File: src/rtl/dtc_trig_decoder.sv
// DTC trigger-line receive decoder: L0/L1 pulses, 8-bit fast commands and
// 72-bit slow-control frames, one sampled bit per dtc_clk, MSB first.
module dtc_trig_decoder #(
  parameter logic [7:0] SLOW_HDR = 8'hE1
) (
  input  logic        dtc_clk,
  input  logic        rst_n,
  input  logic        en,
  input  logic        trig_bit,
  output logic        l0_stb,
  output logic        l1_stb,
  output logic        fast_stb,
  output logic [7:0]  fast_cmd,
  output logic        slow_stb,
  output logic        slow_rd,
  output logic [31:0] slow_addr,
  output logic [31:0] slow_data,
  output logic        err_stb,
  output logic        busy
);

  localparam logic [2:0] IDLE = 3'd0;
  localparam logic [2:0] S1   = 3'd1;
  localparam logic [2:0] S11  = 3'd2;
  localparam logic [2:0] CODE = 3'd3;
  localparam logic [2:0] ADDR = 3'd4;
  localparam logic [2:0] DATA = 3'd5;

  logic [2:0]  state_q, state_d;
  logic [5:0]  cnt_q, cnt_d;
  logic [31:0] sh_q, sh_d;
  logic [31:0] addr_q, addr_d;
  logic        l0_d, l1_d, fast_stb_d, slow_stb_d, err_d;
  logic [7:0]  fast_cmd_d;
  logic [31:0] slow_addr_d, slow_data_d;
  logic        slow_rd_d;
  logic [7:0]  code;
  logic        last;
  logic        fast_ok;

  // Valid on the fifth CODE bit: three leading ones plus the shifted bits.
  assign code    = {3'b111, sh_q[3:0], trig_bit};
  assign last    = (cnt_q == 6'd1);
  assign fast_ok = code inside {8'hE2, 8'hE4, 8'hE8, 8'hE9, 8'hEA, 8'hEF};

  always_comb begin
    state_d     = state_q;
    cnt_d       = cnt_q;
    sh_d        = sh_q;
    addr_d      = addr_q;
    l0_d        = 1'b0;
    l1_d        = 1'b0;
    fast_stb_d  = 1'b0;
    slow_stb_d  = 1'b0;
    err_d       = 1'b0;
    fast_cmd_d  = fast_cmd;
    slow_addr_d = slow_addr;
    slow_data_d = slow_data;
    slow_rd_d   = slow_rd;
    if (!en) begin
      state_d = IDLE;
    end else begin
      case (state_q)
        IDLE: if (trig_bit) state_d = S1;
        S1: begin
          if (trig_bit) begin
            state_d = S11;
          end else begin
            l0_d    = 1'b1;
            state_d = IDLE;
          end
        end
        S11: begin
          if (trig_bit) begin
            state_d = CODE;
            cnt_d   = 6'd5;
          end else begin
            l1_d    = 1'b1;
            state_d = IDLE;
          end
        end
        CODE: begin
          sh_d  = {sh_q[30:0], trig_bit};
          cnt_d = cnt_q - 6'd1;
          if (last) begin
            if (code == SLOW_HDR) begin
              state_d = ADDR;
              cnt_d   = 6'd32;
            end else if (fast_ok) begin
              fast_stb_d = 1'b1;
              fast_cmd_d = code;
              state_d    = IDLE;
            end else begin
              err_d   = 1'b1;
              state_d = IDLE;
            end
          end
        end
        ADDR: begin
          addr_d = {addr_q[30:0], trig_bit};
          cnt_d  = cnt_q - 6'd1;
          if (last) begin
            state_d = DATA;
            cnt_d   = 6'd32;
          end
        end
        DATA: begin
          sh_d  = {sh_q[30:0], trig_bit};
          cnt_d = cnt_q - 6'd1;
          if (last) begin
            slow_addr_d = addr_q;
            slow_rd_d   = addr_q[31];
            slow_data_d = {sh_q[30:0], trig_bit};
            slow_stb_d  = 1'b1;
            state_d     = IDLE;
          end
        end
        default: state_d = IDLE;
      endcase
    end
  end

  always_ff @(posedge dtc_clk or negedge rst_n) begin
    if (!rst_n) begin
      state_q   <= IDLE;
      cnt_q     <= 6'd0;
      sh_q      <= 32'd0;
      addr_q    <= 32'd0;
      l0_stb    <= 1'b0;
      l1_stb    <= 1'b0;
      fast_stb  <= 1'b0;
      slow_stb  <= 1'b0;
      err_stb   <= 1'b0;
      fast_cmd  <= 8'd0;
      slow_addr <= 32'd0;
      slow_data <= 32'd0;
      slow_rd   <= 1'b0;
    end else begin
      state_q   <= state_d;
      cnt_q     <= cnt_d;
      sh_q      <= sh_d;
      addr_q    <= addr_d;
      l0_stb    <= l0_d;
      l1_stb    <= l1_d;
      fast_stb  <= fast_stb_d;
      slow_stb  <= slow_stb_d;
      err_stb   <= err_d;
      fast_cmd  <= fast_cmd_d;
      slow_addr <= slow_addr_d;
      slow_data <= slow_data_d;
      slow_rd   <= slow_rd_d;
    end
  end

  assign busy = (state_q != IDLE);

endmodule

File: config.mk
export PLATFORM = asap7
export DESIGN_NAME = dtc_trig_decoder
export DESIGN_NICKNAME = d
export VERILOG_FILES = /design/src/rtl/dtc_trig_decoder.sv
export SDC_FILE = /design/constraint.sdc
export NUM_CORES = 1
export LEC_CHECK = 0
export BUFFER_PORTS_ARGS = -buffer_cell BUFx2_ASAP7_75t_R
export CAP_MARGIN = 20
export CORE_AREA = 2.5 2.5 15 15.2
export CORNER = BC
export CTS_CLUSTER_DIAMETER = 15
export DETAILED_ROUTE_END_ITERATION = 12
export DIE_AREA = 0 0 17.5 17.7
export HOLD_SLACK_MARGIN = 2.0
export PLACE_DENSITY = 0.86
export SYNTH_ARGS = -nofsm -noshare
export SYNTH_HDL_FRONTEND = slang
export SYNTH_SLANG_ARGS = --single-unit
File: constraint.sdc
# times in ps, capacitances in fF
create_clock -name dtc_clk -period 480 [get_ports dtc_clk]
set_input_delay 144 -clock dtc_clk [delete_from_list [all_inputs] [get_ports dtc_clk]]
set_output_delay 144 -clock dtc_clk [all_outputs]
set_load 3 [all_outputs]
==> flow_metrics.env, run 1 <==
export IMPL_place_congestion=0.551
export IMPL_synth_main_ff_cell="DFFASRHQNx1"
export IMPL_hp_class="flip-flop to flip-flop"
export IMPL_wl_per_cell_um=1.79
export IMPL_synth_seq_area_share_pct=57.2
export IMPL_drive_gt1_share_pct=33.3
export IMPL_synth_fa_ha_area_share_pct=0
export IMPL_drc=0
export IMPL_synth_compound_area_share_pct=17.2
export IMPL_numClockSinks=147
export IMPL_cts_htree_levels=4
export IMPL_synth_largest_area_cell="DFFASRHQNx1"
export IMPL_ys_warn_count=1
export IMPL_grt_pass1_wl_um=2750
export IMPL_rsz0062_at_grt="no"
export IMPL_clkLatencyLatePin_ps=63
export IMPL_via_count=5789
export IMPL_die_y_um=17.7
export IMPL_cts_resized=0
export IMPL_synthDistinctLibCells=32
export IMPL_ir_drop_uv=3030
export IMPL_crit_required_ps=336
export IMPL_core_area_um2=154
export IMPL_grt_ovfl_total=0
export IMPL_synthCells=606
export IMPL_status="finished clean"
export IMPL_synthXorXnorAreaFrac_pct=0.494
export IMPL_dieArea_um2=310
export IMPL_ctsHoldBuffers=0
export IMPL_cts_buffers=17
export IMPL_finalHoldViolCount=0
export IMPL_cts_root_buf="BUFx4"
export IMPL_io_pins=83
export IMPL_tightest_slew_ps=180
export IMPL_first_global_vias=5534
export IMPL_insertedDiodeCount=0
export IMPL_path_clk_slew_ps=12
export IMPL_yosys_top_cells_count="DFFASRHQNx1, INVx1, OA21x2"
export IMPL_fin_nets=827
export IMPL_worstPathArrival_ps=183
export IMPL_clock_path_buffers=2
export IMPL_drtIter0Drc=196
export IMPL_synth_area_top_cells="DFFASRHQNx1, OA21x2, AOI21x1"
export IMPL_endpoint_kind="output port"
export IMPL_p_per_area_nw_per_um2=8470
export IMPL_worst_path_max_fanout=11
export IMPL_cts_setup_buffers=0
export IMPL_final_util_pct=73.8
export IMPL_die_w_um=17.5
export IMPL_yosysTopAreaCellShare_pct=57.2
export IMPL_synth_seq_cells=147
export IMPL_p_leak_nw=58.5
export IMPL_nFillCells=736
export IMPL_post_route_min_period_ps=327
export IMPL_cap_violations=0
export IMPL_initial_core_util_pct=63.2
export IMPL_hpwl_um=1200
export IMPL_drv_slew=0
export IMPL_finalCritPeriodShare_pct=68.0
export IMPL_max_slew_margin_pct=43.7
export IMPL_io_buffers=82
export IMPL_ant_nets=0
export IMPL_wirelength_um=1660
export IMPL_area_growth_pct=16.8
export IMPL_syn_avg_cell_area_um2=0.161
export IMPL_drtPass1Iterations=3
export IMPL_synth_most_common_cell="DFFASRHQNx1"
export IMPL_tns_ps=0
export IMPL_cts_tree="done"
export IMPL_synth_comb_area_leader="compound AO/OA/AOI/OAI gates"
export IMPL_max_freq_ghz=3.06
export IMPL_worst_setup_path_start_kind="flip-flop"
export IMPL_skew_ps=4.73
export IMPL_synthesis_area_um2=97.5
export IMPL_track_usage_pct=6.74
export IMPL_rows=46
export IMPL_criticalPathCategory="flip-flop to output port"
export IMPL_synth_simple_gate_area_share_pct=16.0
export IMPL_async_reset_ff_share_pct=100
export IMPL_avgViaCountPerCell=6.24
export IMPL_setup_viol=0
export IMPL_grt_max_degree=59
## report_power, final
| part | internal, mW | switching, mW | leakage [nW] |
|---|---|---|---|
| registers | 0.392 | 0.0169 | 17.9 |
| logic | 0.0384 | 0.0590 | 35.7 |
| clock network | 0.273 | 0.184 | 4.88 |
| total | 0.703 | 0.260 | 58.5 |
## layout make-up
| class | count | area (um^2) | area share, % |
|---|---|---|---|
| clock buffer | 22 | 4.48 | 3.93 |
| multi-input combinational | 331 | 32.9 | 28.9 |
| tie | 147 | 6.43 | 5.65 |
| tap | 92 | 2.68 | 2.36 |
| sequential | 147 | 55.7 | 49.0 |
| inverter | 90 | 3.97 | 3.49 |
| clock inverter | 10 | 0.831 | 0.730 |
| timing repair buffer | 89 | 6.78 | 5.96 |
## placed cells by master, fill, tap and decap left out, drive strengths merged
cell type	count
AND2	65
AND3	9
AND4	3
AND5	1
AO21	7
AO22	1
AO221	1
AO32	3
AOI21	60
BUF	111
DFFASRHQN	147
INV	100
NAND2	71
NAND3	1
NOR2	9
NOR3	1
OA21	77
OA211	4
OAI21	2
OR2	3
OR3	9
OR5	1
TIEHI	147
XNOR2	2
XOR2	1
## worst max-delay path, stage by stage, from the launching register on
cell and delay, ps:
DFFASRHQNx1 70, AND3x1 27, INVx1 6, BUFx2 16
## state kept, by name (all words and copies together) (netlist names)
name	cells
sh_q	31
slow_addr	31
slow_data	32
err_stb	1
state_q	3
fast_cmd	6
cnt_q	6
slow_stb	1
l0_stb	1
fast_stb	1
l1_stb	1
slow_rd	1
addr_q	32
## through the flow
| stage | setup WS (ps) | hold WS (ps) | total power [mW] | cell area, um^2 | instances |
|---|---|---|---|---|---|
| after floorplan | 185 | 39.0 | 0.487 | 104 | 752 |
| after global placement | 126 | 40.6 | 0.512 | 108 | 896 |
| after detailed placement | 122 | 40.5 | 0.514 | 108 | 896 |
| after CTS | 153 | 41.3 | 0.968 | 114 | 928 |
| after global routing | 146 | 41.9 | 0.992 | 114 | 928 |
| final | 153 | 40.8 | 0.963 | 114 | 928 |
## cell families (layout without fill, tap and decap cells)
family,after synthesis,count (layout)
AND/OR/NAND/NOR,173,173
flip-flops,147,147
XOR/XNOR,3,3
buffers and inverters,127,211
AO/OA/AOI/OAI,155,155
other,1,147
## final timing paths
kind	from	endpoint	slack, ps	depth (start not counted)
worst max-delay path	state_q[0]	busy	153	3
worst min-delay path	sh_q[30]	sh_q[30]	41	1
worst max register to register	cnt_q[3]	slow_data[17]	207	6
worst min register to register	sh_q[30]	sh_q[30]	41	1
max in group asynchronous	rst_n	slow_addr[2]	267	2
min in group asynchronous	rst_n	slow_addr[16]	86	1
## metal layers
layer,GRT usage [%],routed length (um),up-vias
M1,-,-,2187
M2,13.9,535,3216
M3,14.0,878,320
M4,3.49,211,66
M5,1.44,37,0
M6,0,0,0
M7,0,0,-
(Power assumes the default switching activity.)
==> inputs of run 2 (changes only) <==
==> config.mk (replaced) <==
export PLATFORM = asap7
export DESIGN_NAME = dtc_trig_decoder
export DESIGN_NICKNAME = d
export VERILOG_FILES = /design/src/rtl/dtc_trig_decoder.sv
export SDC_FILE = /design/constraint.sdc
export NUM_CORES = 1
export LEC_CHECK = 0
export ABC_AREA = 1
export BUFFER_PORTS_ARGS = -buffer_cell BUFx2_ASAP7_75t_R
export CAP_MARGIN = 20
export CORE_AREA = 2.5 2.5 16.5 16.7
export CORNER = BC
export CTS_CLUSTER_DIAMETER = 15
export DETAILED_ROUTE_END_ITERATION = 12
export DIE_AREA = 0 0 19 19.2
export HOLD_SLACK_MARGIN = 2.0
export PLACE_DENSITY = 0.77
export SYNTH_ARGS = -nofsm -noshare
export SYNTH_HDL_FRONTEND = slang
export SYNTH_SLANG_ARGS = --single-unit
==> constraint.sdc (replaced) <==
# times in ps, capacitances in fF
create_clock -name dtc_clk -period 290 [get_ports dtc_clk]
set_input_delay 87 -clock dtc_clk [delete_from_list [all_inputs] [get_ports dtc_clk]]
set_output_delay 87 -clock dtc_clk [all_outputs]
set_load 3 [all_outputs]
==> flow_metrics.env, run 2 <==
export IMPL_status="finished clean"
export IMPL_grt_ovfl_total=0
export IMPL_dieArea_um2=365
export IMPL_yosys_top_cells_count="INVx1, DFFASRHQNx1, OAI21x1"
export IMPL_p_per_area_nw_per_um2=15900
export IMPL_clock_path_buffers=2
export IMPL_insertedDiodeCount=0
export IMPL_r2r_slack_ps=62
export IMPL_final_common_cell="INVx1"
export IMPL_path_clk_slew_ps=12
export IMPL_area_growth_pct=17.6
export IMPL_async_reset_ff_share_pct=100
export IMPL_finalCritPeriodShare_pct=95.8
export IMPL_synth_main_ff_cell="DFFASRHQNx1"
export IMPL_power_frac_comb_pct=17.9
export IMPL_cts_tree="done"
export IMPL_synth_seq_area_share_pct=54.0
export IMPL_via_count=6004
export IMPL_yosysTopAreaCellShare_pct=54.0
export IMPL_drc=0
export IMPL_p_leak_nw=69.4
export IMPL_power_switching_mw=0.681
export IMPL_ant_nets=0
export IMPL_synth_largest_area_cell="DFFASRHQNx1"
export IMPL_cts_root_buf="BUFx4"
export IMPL_layout_common_cells="INVx1, DFFASRHQNx1, TIEHIx1"
export IMPL_first_global_vias=5500
export IMPL_drtPass1Iterations=2
export IMPL_numClockSinks=147
export IMPL_hpwl_um=1230
export IMPL_skew_ps=4.11
export IMPL_post_route_min_period_ps=278
export IMPL_synthDistinctLibCells=27
export IMPL_max_slew_margin_pct=63.3
export IMPL_crit_required_ps=203
export IMPL_critPathBufInv=2
export IMPL_critical_path_top_delay_family="flip-flops"
export IMPL_cap_violations=0
export IMPL_finalHoldViolCount=0
export IMPL_p_int_mw=1.25
export IMPL_cts_buffers=17
export IMPL_path_cells="NAND2x1 > INVx1 > NAND2x1 > BUFx2"
export IMPL_worst_path_max_fanout=5
export IMPL_synthesis_area_um2=103
export IMPL_grt_max_degree=43
export IMPL_crit_start="state_q[0]"
export IMPL_worstPathArrival_ps=191
export IMPL_die_w_um=19
export IMPL_place_congestion=0.531
export IMPL_ys_warn_count=1
export IMPL_cts_setup_buffers=0
export IMPL_drv_slew=0
export IMPL_hp_class="input port to asynchronous set/reset pin"
export IMPL_wirelength_um=1610
export IMPL_max_stage_delay_ps=57
export IMPL_tightest_slew_ps=117
export IMPL_synthCells=680
export IMPL_syn_avg_cell_area_um2=0.152
export IMPL_clkLatencyLatePin_ps=62
export IMPL_endpoint_kind="output port"
export IMPL_m4_length_um=142
export IMPL_io_buffers=82
export IMPL_fin_nets=916
export IMPL_track_usage_pct=5.52
export IMPL_ir_drop_uv=5770
export IMPL_max_freq_ghz=3.60
export IMPL_rsz0062_at_grt="no"
export IMPL_worst_setup_path_start_kind="flip-flop"
export IMPL_swShare_pct=35.3
export IMPL_rows=51
export IMPL_setup_viol=0
export IMPL_timing_critical_path_slowest_stage_cell="DFFASRHQNx1"
export IMPL_placed_cells=995
export IMPL_synth_area_top_cells="DFFASRHQNx1, OAI21x1, NAND2x1"
export IMPL_ctsHoldBuffers=0
export IMPL_wl_per_cell_um=1.57
export IMPL_p_clk_share_pct=36.7
export IMPL_tns_ps=0
export IMPL_r2r_start="state_q[0]"
export IMPL_crit_path_frequent_cell="NAND2x1"
export IMPL_grt_pass1_wl_um=2690
export IMPL_avgViaCountPerCell=5.85
export IMPL_synth_most_common_cell="INVx1"
export IMPL_synth_seq_cells=147
export IMPL_top_regs="addr_q: 32 flops, slow_data: 32 flops"
export IMPL_drt_m2_wl_um=635
export IMPL_core_area_um2=192
export IMPL_cts_htree_levels=4
export IMPL_m3_length_um=789
export IMPL_power_frac_seq_pct=45.3
export IMPL_criticalPathCategory="flip-flop to output port"
export IMPL_io_pins=83
export IMPL_cts_resized=0
export IMPL_finalNonFillerCells=1027
export IMPL_drive_gt1_share_pct=19.2
export IMPL_initial_core_util_pct=53.8
export IMPL_die_y_um=19.2
export IMPL_drtIter0Drc=196
[run 2: cell count changes in the layout (fill, tap and decap cells not counted), moves of 7 or more]
| cell | delta |
|---|---|
| OAI21x1 | +107 |
| OA21x2 | -74 |
| AND2x2 | -60 |
| INVx1 | +59 |
| AOI21x1 | -55 |
| NOR2x1 | +36 |
| AO21x1 | +28 |
| NAND2x2 | +27 |
| NAND2x1 | +24 |
| BUFx3 | +8 |
| NAND3x1 | +8 |
| OR3x1 | -7 |
[run 2: cells by family (layout without fill, tap and decap cells)]
| kind of cell | count (synthesis) | count (layout) | synth area share, % |
|---|---|---|---|
| simple gates | 190 | 190 | 18.7 |
| compound gates | 155 | 155 | 16.5 |
| flops | 147 | 147 | 54.0 |
| other cells | 1 | 147 | 0.0424 |
| buf+inv | 187 | 286 | 10.8 |
[run 2: worst paths after layout]
| path | end | cells after the start |
|---|---|---|
| max | busy | 4 |
| min | slow_data[22] | 1 |
| max reg2reg | sh_q[26] | 6 |
| min reg2reg | slow_data[6] | 1 |
| max in group asynchronous | slow_data[3] | 2 |
| min in group dtc_clk | slow_data[6] | 1 |
[run 2: metal layers]
metal,part of all wire (%),up-vias,track usage (%)
M1,-,2354,-
M7,0,-,0
M4,8.8,52,2.46
M6,0,0,0
M2,39,3366,12.6
M3,49,232,10.5
M5,2.7,0,1.57
[run 2: worst reg2reg max path: cells and delay by family (launching register included)]
kind,cells,stage delay (ps)
simple gates,2,61
compound gates,2,34
flops,1,57
buf+inv,2,59
[run 2: cell type report]
cell class	instances	area, um^2
Sequential cell	147	55.7
Tap cell	102	2.97
Clock inverter	14	1.46
Tie cell	147	6.43
Timing Repair Buffer	101	8.06
Fill cell	994	70.4
Multi-Input combinational cell	345	36.3
Inverter	153	6.82
Clock buffer	18	3.60
[run 2: through the flow]
stage          hold WS [ps]  setup slack [ps]  total power, mW  util, %  instance area (um^2)
2_1_floorplan          36.8              69.4             1.18        -                   110
3_3_place_gp           37.9              51.0             1.23     60.6                   116
3_5_place_dp           38.0              46.7             1.24     60.6                   116
4_1_cts                37.7              11.1             1.94     63.3                   121
5_1_grt                38.8              4.69             1.98     63.3                   121
6_report               37.0              12.1             1.93     63.3                   121
[run 2: power groups by stage]
| stage | Sequential, mW | Combinational [mW] | Clock [mW] |
|---|---|---|---|
| global route | 0.880 | 0.365 | 0.738 |
| floorplan | 0.871 | 0.311 | 0 |
| CTS | 0.875 | 0.347 | 0.716 |
| finish | 0.874 | 0.345 | 0.708 |
| global placement | 0.887 | 0.343 | 0 |
| detailed placement | 0.888 | 0.347 | 0 |
==> inputs of run 3 (changes only) <==
--- a/config.mk
+++ b/config.mk
@@ -14,7 +14,7 @@
 export DETAILED_ROUTE_END_ITERATION = 12
 export DIE_AREA = 0 0 19 19.2
 export HOLD_SLACK_MARGIN = 2.0
-export PLACE_DENSITY = 0.77
+export PLACE_DENSITY = 0.79
 export SYNTH_ARGS = -nofsm -noshare
 export SYNTH_HDL_FRONTEND = slang
 export SYNTH_SLANG_ARGS = --single-unit
==> constraint.sdc (replaced) <==
# times in ps, capacitances in fF
create_clock -name dtc_clk -period 290 [get_ports dtc_clk]
set_input_delay 87 -clock dtc_clk [delete_from_list [all_inputs] [get_ports dtc_clk]]
set_output_delay 87 -clock dtc_clk [all_outputs]
set_load 10 [all_outputs]
==> flow_metrics.env, run 3 (synthesis gave the netlist of run 2 again) <==
export IMPL_worst_setup_path_start_kind="flip-flop"
export IMPL_post_route_min_period_ps=275
export IMPL_crit_cells=4
export IMPL_clkLatencyLatePin_ps=62
export IMPL_worst_path_max_fanout=4
export IMPL_power_mw=1.96
export IMPL_r2r_slack_ps=57
export IMPL_rr_worst_depth=7
export IMPL_nFillCells=1011
export IMPL_dieArea_um2=365
export IMPL_ctsHoldBuffers=0
export IMPL_path_cells="NAND2x1 > INVx1 > NAND2x1 > BUFx2"
export IMPL_criticalPathCategory="flip-flop to output port"
export IMPL_cts_buffers=17
export IMPL_grt_ovfl_total=0
export IMPL_multiInputGateArea_um2=36.3
export IMPL_cts_tree="done"
export IMPL_top_regs="addr_q: 32 flops, slow_data: 32 flops"
export IMPL_area_growth_pct=18.3
export IMPL_worstPathArrival_ps=188
export IMPL_drc=0
export IMPL_status="finished clean"
export IMPL_grt_pass1_wl_um=2740
export IMPL_io_pins=83
export IMPL_critical_path_top_delay_family="flip-flops"
export IMPL_cap_violations=0
export IMPL_drtIter0Drc=130
export IMPL_rows=51
export IMPL_grt_max_degree=46
export IMPL_endpoint_kind="output port"
export IMPL_numClockSinks=147
export IMPL_drv_slew=0
export IMPL_cts_root_buf="BUFx4"
export IMPL_fin_nets=918
export IMPL_skew_ps=3.65
export IMPL_crit_required_ps=203
export IMPL_r2r_end="slow_data[24]"
export IMPL_max_freq_ghz=3.63
export IMPL_wirelength_um=1630
export IMPL_finalCritPeriodShare_pct=94.9
export IMPL_rsz0062_at_grt="no"
export IMPL_hp_class="input port to asynchronous set/reset pin"
export IMPL_cts_htree_levels=4
export IMPL_tns_ps=0
export IMPL_first_global_vias=5607
export IMPL_core_area_um2=192
export IMPL_cts_resized=0
export IMPL_final_common_cell="INVx1"
export IMPL_layout_common_cells="INVx1, DFFASRHQNx1, TIEHIx1"
export IMPL_clock_path_buffers=2
export IMPL_cts_setup_buffers=1
export IMPL_regArea_um2=55.7
export IMPL_p_per_area_nw_per_um2=16000
export IMPL_die_y_um=19.2
export IMPL_path_clk_slew_ps=12
export IMPL_setup_viol=0
export IMPL_finalHoldViolCount=0
export IMPL_r2r_start="cnt_q[0]"
export IMPL_die_w_um=19
export IMPL_drive_gt1_share_pct=19.4
export IMPL_tightest_slew_ps=134
export IMPL_post_place_ws_ps=45.7
export IMPL_max_stage_delay_ps=51
export IMPL_track_usage_pct=5.65
export IMPL_place_congestion=0.521
export IMPL_p_leak_nw=70.5
export IMPL_avgViaCountPerCell=5.86
export IMPL_max_slew_margin_pct=58.2
export IMPL_drtPass1Iterations=3
export IMPL_via_count=6027
export IMPL_critPathBufInv=2
export IMPL_ant_nets=0
export IMPL_timing_critical_path_slowest_stage_cell="DFFASRHQNx1"
export IMPL_wl_per_cell_um=1.59
export IMPL_insertedDiodeCount=0
export IMPL_ir_drop_uv=5800
export IMPL_fin_ws_ps=14.9
export IMPL_io_buffers=82
export IMPL_crit_path_frequent_cell="NAND2x1"
export IMPL_hpwl_um=1250
export IMPL_crit_start="state_q[1]"
export IMPL_initial_core_util_pct=53.8
==> run 3: how the worst max path moves through the flow <==
stage | end | slack [ps]
floorplan | sh_q[3] | 69
global placement | slow_data[25] | 48
detailed placement | sh_q[22] | 46
CTS | busy | 6
global route | busy | 5
finish | busy | 15
==> run 3: layer usage <==
| layer | vias to the layer above | routed length, um | global-route usage, % |
|---|---|---|---|
| M1 | 2358 | - | - |
| M4 | 57 | 157 | 2.79 |
| M3 | 258 | 804 | 10.8 |
| M6 | 0 | 0 | 0 |
| M5 | 0 | 47 | 1.40 |
| M2 | 3354 | 621 | 12.8 |
| M7 | - | 0 | 0 |
==> run 3: through the flow <==
step / util [%] / cell area (um^2) / cells / hold slack [ps]
after floorplan: - / 110 / 826 / 36.8
after global placement: 60.9 / 117 / 995 / 37.7
after detailed placement: 60.9 / 117 / 995 / 38.0
after CTS: 63.6 / 122 / 1028 / 38.2
after global routing: 63.6 / 122 / 1029 / 34.4
final: 63.6 / 122 / 1029 / 32.5
==> run 3: final cells by class <==
type	instances	area share (%)
inverter	153	5.59
sequential	147	45.6
tie	147	5.27
tap	102	2.44
timing repair buffer	103	7.08
clock inverter	13	1.15
multi-input combinational	345	29.8
clock buffer	19	3.09
==> run 3: power breakdown <==
group | internal [mW] | switching (mW) | total, mW | leakage [nW]
Sequential | 0.761 | 0.110 | 0.871 | 17.4
Combinational | 0.110 | 0.253 | 0.363 | 48.6
Clock | 0.393 | 0.329 | 0.722 | 4.50
Total | 1.26 | 0.692 | 1.96 | 70.5
==> run 3: worst reg2reg max path, stage by stage, from the launching register on <==
cell and delay [ps]:
DFFASRHQNx1 61, INVx3 17, NAND2x2 11, NOR3x2 15, AND3x4 47, BUFx6f 48
NAND2x1 12, OAI21x1 7
